File: src/rtl/ps2_host_tx.sv
// ps2_host_tx: PS/2 host-to-device command transmitter with inhibit, request, bit shifting and ACK capture
module ps2_host_tx #(
  parameter int INHIBIT_CYC = 5000,
  parameter int TIMEOUT_CYC = 750000,
  parameter int FILTER_LEN  = 4
) (
  input  logic       clk,
  input  logic       reset,
  input  logic [7:0] tx_data,
  input  logic       tx_valid,
  output logic       tx_ready,
  input  logic       ps2_clk_in,
  input  logic       ps2_dat_in,
  output logic       ps2_clk_oe,
  output logic       ps2_dat_oe,
  output logic       busy,
  output logic       done,
  output logic       ack_ok,
  output logic       err_noack,
  output logic       err_timeout
);
  localparam int CMAX = INHIBIT_CYC > TIMEOUT_CYC ? INHIBIT_CYC : TIMEOUT_CYC;
  localparam int CW   = $clog2(CMAX + 1);
  localparam int FW   = $clog2(FILTER_LEN + 1);

  typedef enum logic [2:0] {IDLE, INHIBIT, REQ, SEND, ACK, WAIT_IDLE} state_t;

  state_t          state_q, state_d;
  logic [CW-1:0]   cnt_q, cnt_d;
  logic [3:0]      bit_q, bit_d;
  logic [9:0]      sh_q, sh_d;
  logic            dat_q, dat_d;
  logic            nack_q, nack_d;
  logic            ack_ok_q, ack_ok_d;
  logic            err_noack_q, err_noack_d;
  logic            err_timeout_q, err_timeout_d;

  logic [1:0]      pad, s1_q, s2_q, filt_q;
  logic [FW-1:0]   fcnt_q [2];
  logic            prev_clk_q;
  logic            fall, timed;

  assign pad = {ps2_dat_in, ps2_clk_in};

  // Synchronize both pads and only accept a level change after FILTER_LEN equal samples (index 0 = clock, 1 = data)
  always_ff @(posedge clk or posedge reset) begin
    if (reset) begin
      s1_q       <= 2'b11;
      s2_q       <= 2'b11;
      filt_q     <= 2'b11;
      prev_clk_q <= 1'b1;
      for (int i = 0; i < 2; i++) fcnt_q[i] <= '0;
    end else begin
      s1_q       <= pad;
      s2_q       <= s1_q;
      prev_clk_q <= filt_q[0];
      for (int i = 0; i < 2; i++) begin
        if (s2_q[i] == filt_q[i]) fcnt_q[i] <= '0;
        else if (fcnt_q[i] == FW'(FILTER_LEN - 1)) begin
          filt_q[i] <= s2_q[i];
          fcnt_q[i] <= '0;
        end else fcnt_q[i] <= fcnt_q[i] + 1'b1;
      end
    end
  end

  assign fall  = prev_clk_q & ~filt_q[0];
  assign timed = state_q == SEND || state_q == ACK || state_q == WAIT_IDLE;

  // State and frame registers; async reset drops both open-drain enables immediately
  always_ff @(posedge clk or posedge reset) begin
    if (reset) begin
      state_q       <= IDLE;
      cnt_q         <= '0;
      bit_q         <= '0;
      sh_q          <= '0;
      dat_q         <= 1'b0;
      nack_q        <= 1'b0;
      ack_ok_q      <= 1'b0;
      err_noack_q   <= 1'b0;
      err_timeout_q <= 1'b0;
    end else begin
      state_q       <= state_d;
      cnt_q         <= cnt_d;
      bit_q         <= bit_d;
      sh_q          <= sh_d;
      dat_q         <= dat_d;
      nack_q        <= nack_d;
      ack_ok_q      <= ack_ok_d;
      err_noack_q   <= err_noack_d;
      err_timeout_q <= err_timeout_d;
    end
  end

  // Next-state: the shift register holds {stop, parity, data} so every falling edge simply drives its LSB
  always_comb begin
    state_d       = state_q;
    cnt_d         = cnt_q;
    bit_d         = bit_q;
    sh_d          = sh_q;
    dat_d         = dat_q;
    nack_d        = nack_q;
    ack_ok_d      = ack_ok_q;
    err_noack_d   = err_noack_q;
    err_timeout_d = err_timeout_q;
    done          = 1'b0;
    if (timed) cnt_d = fall ? '0 : (cnt_q == CW'(TIMEOUT_CYC) ? cnt_q : cnt_q + 1'b1);
    case (state_q)
      IDLE: if (tx_valid) begin
        state_d       = INHIBIT;
        cnt_d         = '0;
        bit_d         = '0;
        sh_d          = {1'b1, ~^tx_data, tx_data};
        nack_d        = 1'b0;
        ack_ok_d      = 1'b0;
        err_noack_d   = 1'b0;
        err_timeout_d = 1'b0;
      end
      INHIBIT: begin
        cnt_d = cnt_q + 1'b1;
        if (cnt_q == CW'(INHIBIT_CYC - 1)) begin
          state_d = REQ;
          cnt_d   = '0;
        end
      end
      REQ: begin
        state_d = SEND;
        cnt_d   = '0;
        dat_d   = 1'b1;
        bit_d   = '0;
      end
      SEND: if (fall) begin
        dat_d = ~sh_q[0];
        sh_d  = sh_q >> 1;
        bit_d = bit_q + 4'd1;
        if (bit_q == 4'd9) state_d = ACK;
      end
      ACK: if (fall) begin
        nack_d  = filt_q[1];
        state_d = WAIT_IDLE;
      end
      WAIT_IDLE: if (filt_q[0] && filt_q[1]) begin
        done        = 1'b1;
        ack_ok_d    = ~nack_q;
        err_noack_d = nack_q;
        state_d     = IDLE;
      end
      default: state_d = IDLE;
    endcase
    if (timed && !fall && !done && cnt_q >= CW'(TIMEOUT_CYC - 1)) begin
      state_d       = IDLE;
      done          = 1'b1;
      ack_ok_d      = 1'b0;
      err_noack_d   = 1'b0;
      err_timeout_d = 1'b1;
    end
  end

  assign tx_ready    = state_q == IDLE;
  assign busy        = ~tx_ready;
  assign ps2_clk_oe  = state_q == INHIBIT || state_q == REQ;
  assign ps2_dat_oe  = state_q == REQ || (state_q == SEND && dat_q);
  assign ack_ok      = ack_ok_q;
  assign err_noack   = err_noack_q;
  assign err_timeout = err_timeout_q;
endmodule

File: config.mk
export PLATFORM = asap7
export DESIGN_NAME = ps2_host_tx
export DESIGN_NICKNAME = d
export VERILOG_FILES = /design/src/rtl/ps2_host_tx.sv
export SDC_FILE = /design/constraint.sdc
export NUM_CORES = 1
export LEC_CHECK = 0
export BUFFER_PORTS_ARGS = -buffer_cell BUFx2_ASAP7_75t_R
export CAP_MARGIN = 25
export CORE_AREA = 1.2 1.2 14.8 12.3
export CORNER = WC
export DETAILED_ROUTE_END_ITERATION = 7
export DIE_AREA = 0 0 16 13.5
export HOLD_SLACK_MARGIN = 2.0
export SLEW_MARGIN = 5
export SYNTH_ARGS = -nofsm -noshare
export SYNTH_HDL_FRONTEND = slang
export SYNTH_SLANG_ARGS = --single-unit
File: constraint.sdc
# times in ps, capacitances in fF
create_clock -name clk -period 935 [get_ports clk]
set_clock_uncertainty 5 [all_clocks]
set_input_delay 187 -clock clk [delete_from_list [all_inputs] [get_ports clk]]
set_output_delay 187 -clock clk [all_outputs]
set_load 1 [all_outputs]
==> reports/summary.txt, run 1 <==
H-Tree Level Count = 2
Skew-Pair Late Insertion Delay = 88 ps
Final Hold Viols = 0
CTS clk-pin slew, worst paths = 47 ps
M4 GRT Util = 0.009468
HPWL Detailed = 672.6 um
M2 Track Usage GR = 0.1304
Placed cell areas = 53.52 um2
Diode count = 0
Outcome = completed
Slew @ Worst Pin = 254.6 ps
Clock buffers created by TritonCTS = 5
Core Footprint = 146.4 um2
CTS tree = done
Die H = 13.50 um
Nets = 429
DRC = 0
Post-cts sizing count = 0
Clock root buffer = BUFx4
Clock Power Share = 0.123
Tcrit/Tclk final = 0.8164
Yosys top cell by area = DFFASRHQNx1
Layout cell share with drive strength beyond 1 = 0.2446
M3 Resource Use GR = 0.1003
Syn. warnings = 1
Final Setup Violations = 0
Post-route minimum period = 763.3 ps
Synthesized cell area = 49.19 um2
Filler cells = 709
# Post-CTS Setup Buffers = 0
Netlist cell types = 30
RSZ-0062 raised after global routing = no
Vias/cell = 6.807
Sw Share = 0.4367
GRT busiest layer = M2
GRT Overall Usage = 0.05221
Crit path required time = 743 ps
Class of the worst hold path = reg2reg
Pwr Density = 4372 nW/um2
Die ar. = 216.0 um2
Dpl cells = 489
Avg WL per Cell = 1.817 um
Final Cell Area = 54.40 um2
Vias = 3383
Setup CP Type = reg2out
Crit path DAT = 571 ps
Average cell area after synthesis = 0.1370 um2
Post-route insts no fill = 497
Max Cap Viol = 0
Worst slew margin = 0.2044
NetSw = 0.1039 mW
RD Place Congestion = 0.5512
DRT iter0 DRCs = 86
Hold-fix buffers, CTS = 0
Yosys reg bits = 55
Die width = 16 um
Global-route wire length before repair = 1.500 mm
Area grow syn2layout = 10.58%
Row cnt = 40
Port buffer count = 20
Vias in the first global route = 3182
Critical path peak fanout = 19
Commonest cells after routing, fill and taps aside = DFFASRHQNx1, TIEHIx1, INVx1
Final WL = 903 um
Largest net degree at the start of global routing = 39
Fin. max-slew vios = 0
Synth top area share = 0.4238
Final WS setup = 171.7 ps
Post-route ant nets = 0
Ports = 21
Seq/Total Area, Yosys = 0.4238
Clock Path Buffers = 2
Syn Inst Count = 359
Comb pwr share = 0.533
Setup TNS = 0 ps
CP startpoint kind = flip-flop
DR pass1 iterations = 3
Critical Path End Type = output port
Setup WS pre-CTS = 277.3 ps
P_int = 0.1334 mW
Fmax = 1.310 GHz
Static leakage = 514.4 nW
Initial core utilization = 0.3361
Worst IR drop on VDD = 0.001219 V
TritonCTS Sinks = 55
Synth top area cells = DFFASRHQNx1, NAND2x1, AOI21x1, OA211x2, INVx1
GRT Residual Overflow = 0
Power share of the sequential group = 0.343
-- sequential cells by signal (all words and copies together) (netlist names), 2 cells and up --
register / cells
cnt_q: 20
sh_q: 10
filt_q: 2
bit_q: 4
s1_q: 2
s2_q: 2
fcnt_q: 6
state_q: 3
-- power groups by stage --
stage                     clock, mW  combinational, mW  sequential (mW)
after floorplan                   0              0.123           0.0733
after global placement            0              0.125           0.0822
after detailed placement          0              0.126           0.0828
after CTS                    0.0300              0.127           0.0815
after global routing         0.0316              0.134           0.0831
final                        0.0293              0.127           0.0817
-- Yosys cell counts --
master	instances
OR5x1	5
AND2x2	14
INVx1	42
OR2x2	7
NAND3x1	1
AND4x1	6
OAI21x1	10
AOI21x1	19
AO21x2	1
BUFx3	7
OA21x2	15
DFFASRHQNx1	55
TIEHIx1	1
BUFx2	18
NAND2x2	1
XNOR2x2	7
XOR2x2	6
OA22x2	3
OR3x1	20
AO221x1	2
AO21x1	19
AND5x1	2
OR4x1	9
NOR2x1	21
AND3x1	11
AOI22x1	3
AO32x1	5
OA211x2	18
NAND2x1	28
OAI22x1	3
-- layout make-up --
class	instances	area, um2	share of cell area
Clock buffer	6	0.6853	0.01260
Clock inverter	2	0.1895	0.003484
Inverter	42	1.866	0.03431
Multi-Input combinational cell	236	24.54	0.4511
Sequential cell	55	20.85	0.3833
Tap cell	80	2.333	0.04288
Tie cell	55	2.406	0.04422
Timing Repair Buffer	21	1.531	0.02814
-- metal layers --
metal	share of wire	routed length, um
M2	0.43	392
M7	0	0
M3	0.47	427
M5	0.028	25
M6	0	0
M4	0.064	58
-- cell families (layout without fill, tap and decap cells) --
logic type	count (synthesis)	count (layout)	share of synthesized area
other	1	55	0.0008892
AND/OR/NAND/NOR	125	125	0.2336
XOR/XNOR	13	13	0.04238
AO/OA/AOI/OAI	98	98	0.2229
buffers and inverters	67	71	0.07647
flip-flops	55	55	0.4238
-- through the flow --
step	hold WS, ps	power [mW]	util
5_1_grt	59.04	0.2490	0.3716
2_1_floorplan	62.23	0.1963	-
4_1_cts	57.95	0.2381	0.3716
3_5_place_dp	63.93	0.2091	0.3656
6_report	57.31	0.2378	0.3716
3_3_place_gp	62.76	0.2076	0.3656
-- critical path: stages (launching register included) --
cell and delay (ps):
DFFASRHQNx1 168, NOR2x1 58, NAND2x1 125, AOI21x1 57
OAI21x1 26, NAND2x1 16, BUFx2 32
-- worst paths after layout --
kind / from / end / slack [ps] / depth (start not counted)
max reg2reg: state_q[0] / cnt_q[11] / 326 / 6
min reg2reg: s1_q[0] / s2_q[0] / 57 / 1
min in group asynchronous: reset / cnt_q[11] / 133 / 2
max: state_q[0] / done / 172 / 6
min: s1_q[0] / s2_q[0] / 57 / 1
max in group asynchronous: reset / prev_clk_q / 592 / 3
(Power assumes the default switching activity.)
==> inputs of run 2 (changes only) <==
==> constraint.sdc (replaced) <==
# times in ps, capacitances in fF
create_clock -name clk -period 630 [get_ports clk]
set_clock_uncertainty 5 [all_clocks]
set_input_delay 126 -clock clk [delete_from_list [all_inputs] [get_ports clk]]
set_output_delay 126 -clock clk [all_outputs]
set_load 1 [all_outputs]
==> reports/summary.txt, run 2 (same netlist as run 1, synthesis figures left out) <==
RSZ-0062 raised after global routing = no
GRT Residual Overflow = 0 (unchanged)
Routed length on M2 = 397 um (+1.3%)
GRT Overall Usage = 0.05219 (about the same)
Static leakage = 530.0 nW (+3.0%)
CTS clk-pin slew, worst paths = 43 ps (-4 ps)
Worst Reg-to-Reg Cells = 6 (unchanged)
Die ar. = 216.0 um2 (unchanged)
Avg WL per Cell = 1.796 um (-1.2%)
Outcome = completed
Worst path bufs/invs = 1 (unchanged)
Tcrit/Tclk final = 0.9701
Hold Crit Start = ps2_clk_in
CP startpoint kind = flip-flop
Layout cell share with drive strength beyond 1 = 0.2681 (+0.02346)
Setup TNS = 0 ps (unchanged)
Nets = 441 (+2.8%)
Class of the worst hold path = in2reg
Max Cap Viol = 0 (unchanged)
Worst slew margin = 0.3817 (+0.1773)
Final Setup Violations = 0 (unchanged)
Sw Share = 0.4285 (-0.008248)
Die width = 16 um (unchanged)
NetSw = 0.1522 mW (+46%)
Final Hold Viols = 0 (unchanged)
Commonest cells after routing, fill and taps aside = DFFASRHQNx1, TIEHIx1, INVx1
Top routing layer in use = M5
DR pass1 iterations = 4 (+1)
Vias = 3441 (+1.7%)
Skew-Pair Late Insertion Delay = 87 ps (about the same)
Placed cell areas = 53.96 um2 (+0.82%)
Area of the multi-input gates = 24.55 um2 (about the same)
Worst IR drop on VDD = 0.001771 V (+45%)
Initial core utilization = 0.3361 (unchanged)
Filler cells = 729 (+2.8%)
Slew @ Worst Pin = 197.9 ps (-56.75 ps)
Global-route wire length before repair = 1.488 mm (-0.80%)
Crit path required time = 499 ps (-244 ps)
CP top delay family = simple AND/OR/NAND/NOR gates
Final Power = 0.3551 mW (+49%)
Port buffer count = 20 (unchanged)
WHS Path Cells = 1 (unchanged)
Pwr Density = 6425 nW/um2 (+47%)
Largest Register = cnt_q
DRT iter0 DRCs = 127 (+48%)
Row cnt = 40 (unchanged)
Area grow syn2layout = 12.36%
Fin. max-slew vios = 0 (unchanged)
Reg-to-reg endpoint = cnt_q[13]
Routed wl M3 = 425 um (-0.47%)
Ports = 21 (unchanged)
H-Tree Level Count = 2 (unchanged)
Max incr delay on CP = 122 ps (-45 ps)
Die H = 13.50 um (unchanged)
Comb pwr share = 0.568 (+0.035)
Power share of the sequential group = 0.311 (-0.032)
Register area = 20.85 um2 (unchanged)
Clock Path Buffers = 2 (unchanged)
Post-route ant nets = 0 (unchanged)
Crit path DAT = 480 ps (-91 ps)
Max reg flops = 20 (unchanged)
CTS tree = done
Clock Power Share = 0.121 (-0.002)
Vias in the first global route = 3042 (-4.4%)
Critical path peak fanout = 6 (-13)
Diode count = 0 (unchanged)
CP max stage cell = DFFASRHQNx1
Crit path depth = 6 (unchanged)
RD Place Congestion = 0.5602 (+1.6%)
HPWL Detailed = 678.2 um (+0.83%)
P_int = 0.2024 mW (+52%)
Setup CP Type = reg2out
Worst R2R Start = cnt_q[13]
DRC = 0 (unchanged)
Final Core Density = 0.3776 (+0.005976)
Min Hold Slack = 30.13 ps (-27.18 ps)
Final Cell Area = 55.27 um2 (+1.6%)
Vias/cell = 6.760 (-0.68%)
Fmax = 1.636 GHz
Worst Hold Path EP = s1_q[0]
Critical Path End Type = output port
TritonCTS Sinks = 55 (unchanged)
Final WL = 914 um (+1.2%)
Largest net degree at the start of global routing = 40 (+2.6%)
Core Footprint = 146.4 um2 (unchanged)
Reg2Reg Setup Slack = 94 ps (-232 ps)
Clock buffers created by TritonCTS = 5 (unchanged)
Biggest regs = cnt_q: 20 flops, sh_q: 10 flops, fcnt_q: 6 flops
M4 wire length = 62 um (+6.9%)
Worst path cell trace = OR4x2, OR5x1, NOR2x1, OAI21x1, NAND2x1, BUFx2
Clock root buffer = BUFx4
Post-route minimum period = 611.2 ps
## run 2: worst max-delay path by stage
stage	start	endpoint	slack (ps)
3_5_place_dp	cnt_q[1]	done	90
2_1_floorplan	cnt_q[13]	cnt_q[2]	117
5_1_grt	state_q[1]	done	3
3_3_place_gp	cnt_q[1]	done	95
6_report	cnt_q[3]	done	19
4_1_cts	cnt_q[3]	done	4
## run 2: through the flow
step | std cells | worst slack (ps)
finish | 509 | 18.84
global route | 509 | 2.742
CTS | 504 | 3.731
detailed placement | 495 | 90.42
global placement | 495 | 95.42
floorplan | 413 | 117.4
## run 2: cell type report
| type | instances | share of cell area |
|---|---|---|
| Sequential cell | 55 | 0.3772 |
| Multi-Input combinational cell | 236 | 0.4442 |
| Tap cell | 80 | 0.04221 |
| Tie cell | 55 | 0.04352 |
| Inverter | 42 | 0.03376 |
| Timing Repair Buffer | 33 | 0.04352 |
| Clock buffer | 8 | 0.01556 |
## run 2: power by group through the flow
stage          combinational (mW)  clock (mW)  sequential, mW
4_1_cts                     0.202      0.0446           0.110
5_1_grt                     0.213      0.0470           0.112
6_report                    0.202      0.0431           0.110
3_5_place_dp                0.200           0           0.113
2_1_floorplan               0.182           0           0.109
3_3_place_gp                0.199           0           0.113
## run 2: repair_timing
action | 4_1_cts | 5_1_grt
hold buffers | 0 | 0
endpoints found under the hold margin | 0 | 0
setup buffers | 1 | 5
gates resized for setup | 1 | 0
pin swaps | 0 | 1
endpoints found under the setup margin | 1 | 1
## run 2: routing by layer
metal	global-route usage	vias up
M1	-	1313
M2	0.1338	1951
M3	0.09361	157
M4	0.01036	20
M5	0.01826	0
M6	0	0
M7	0	-
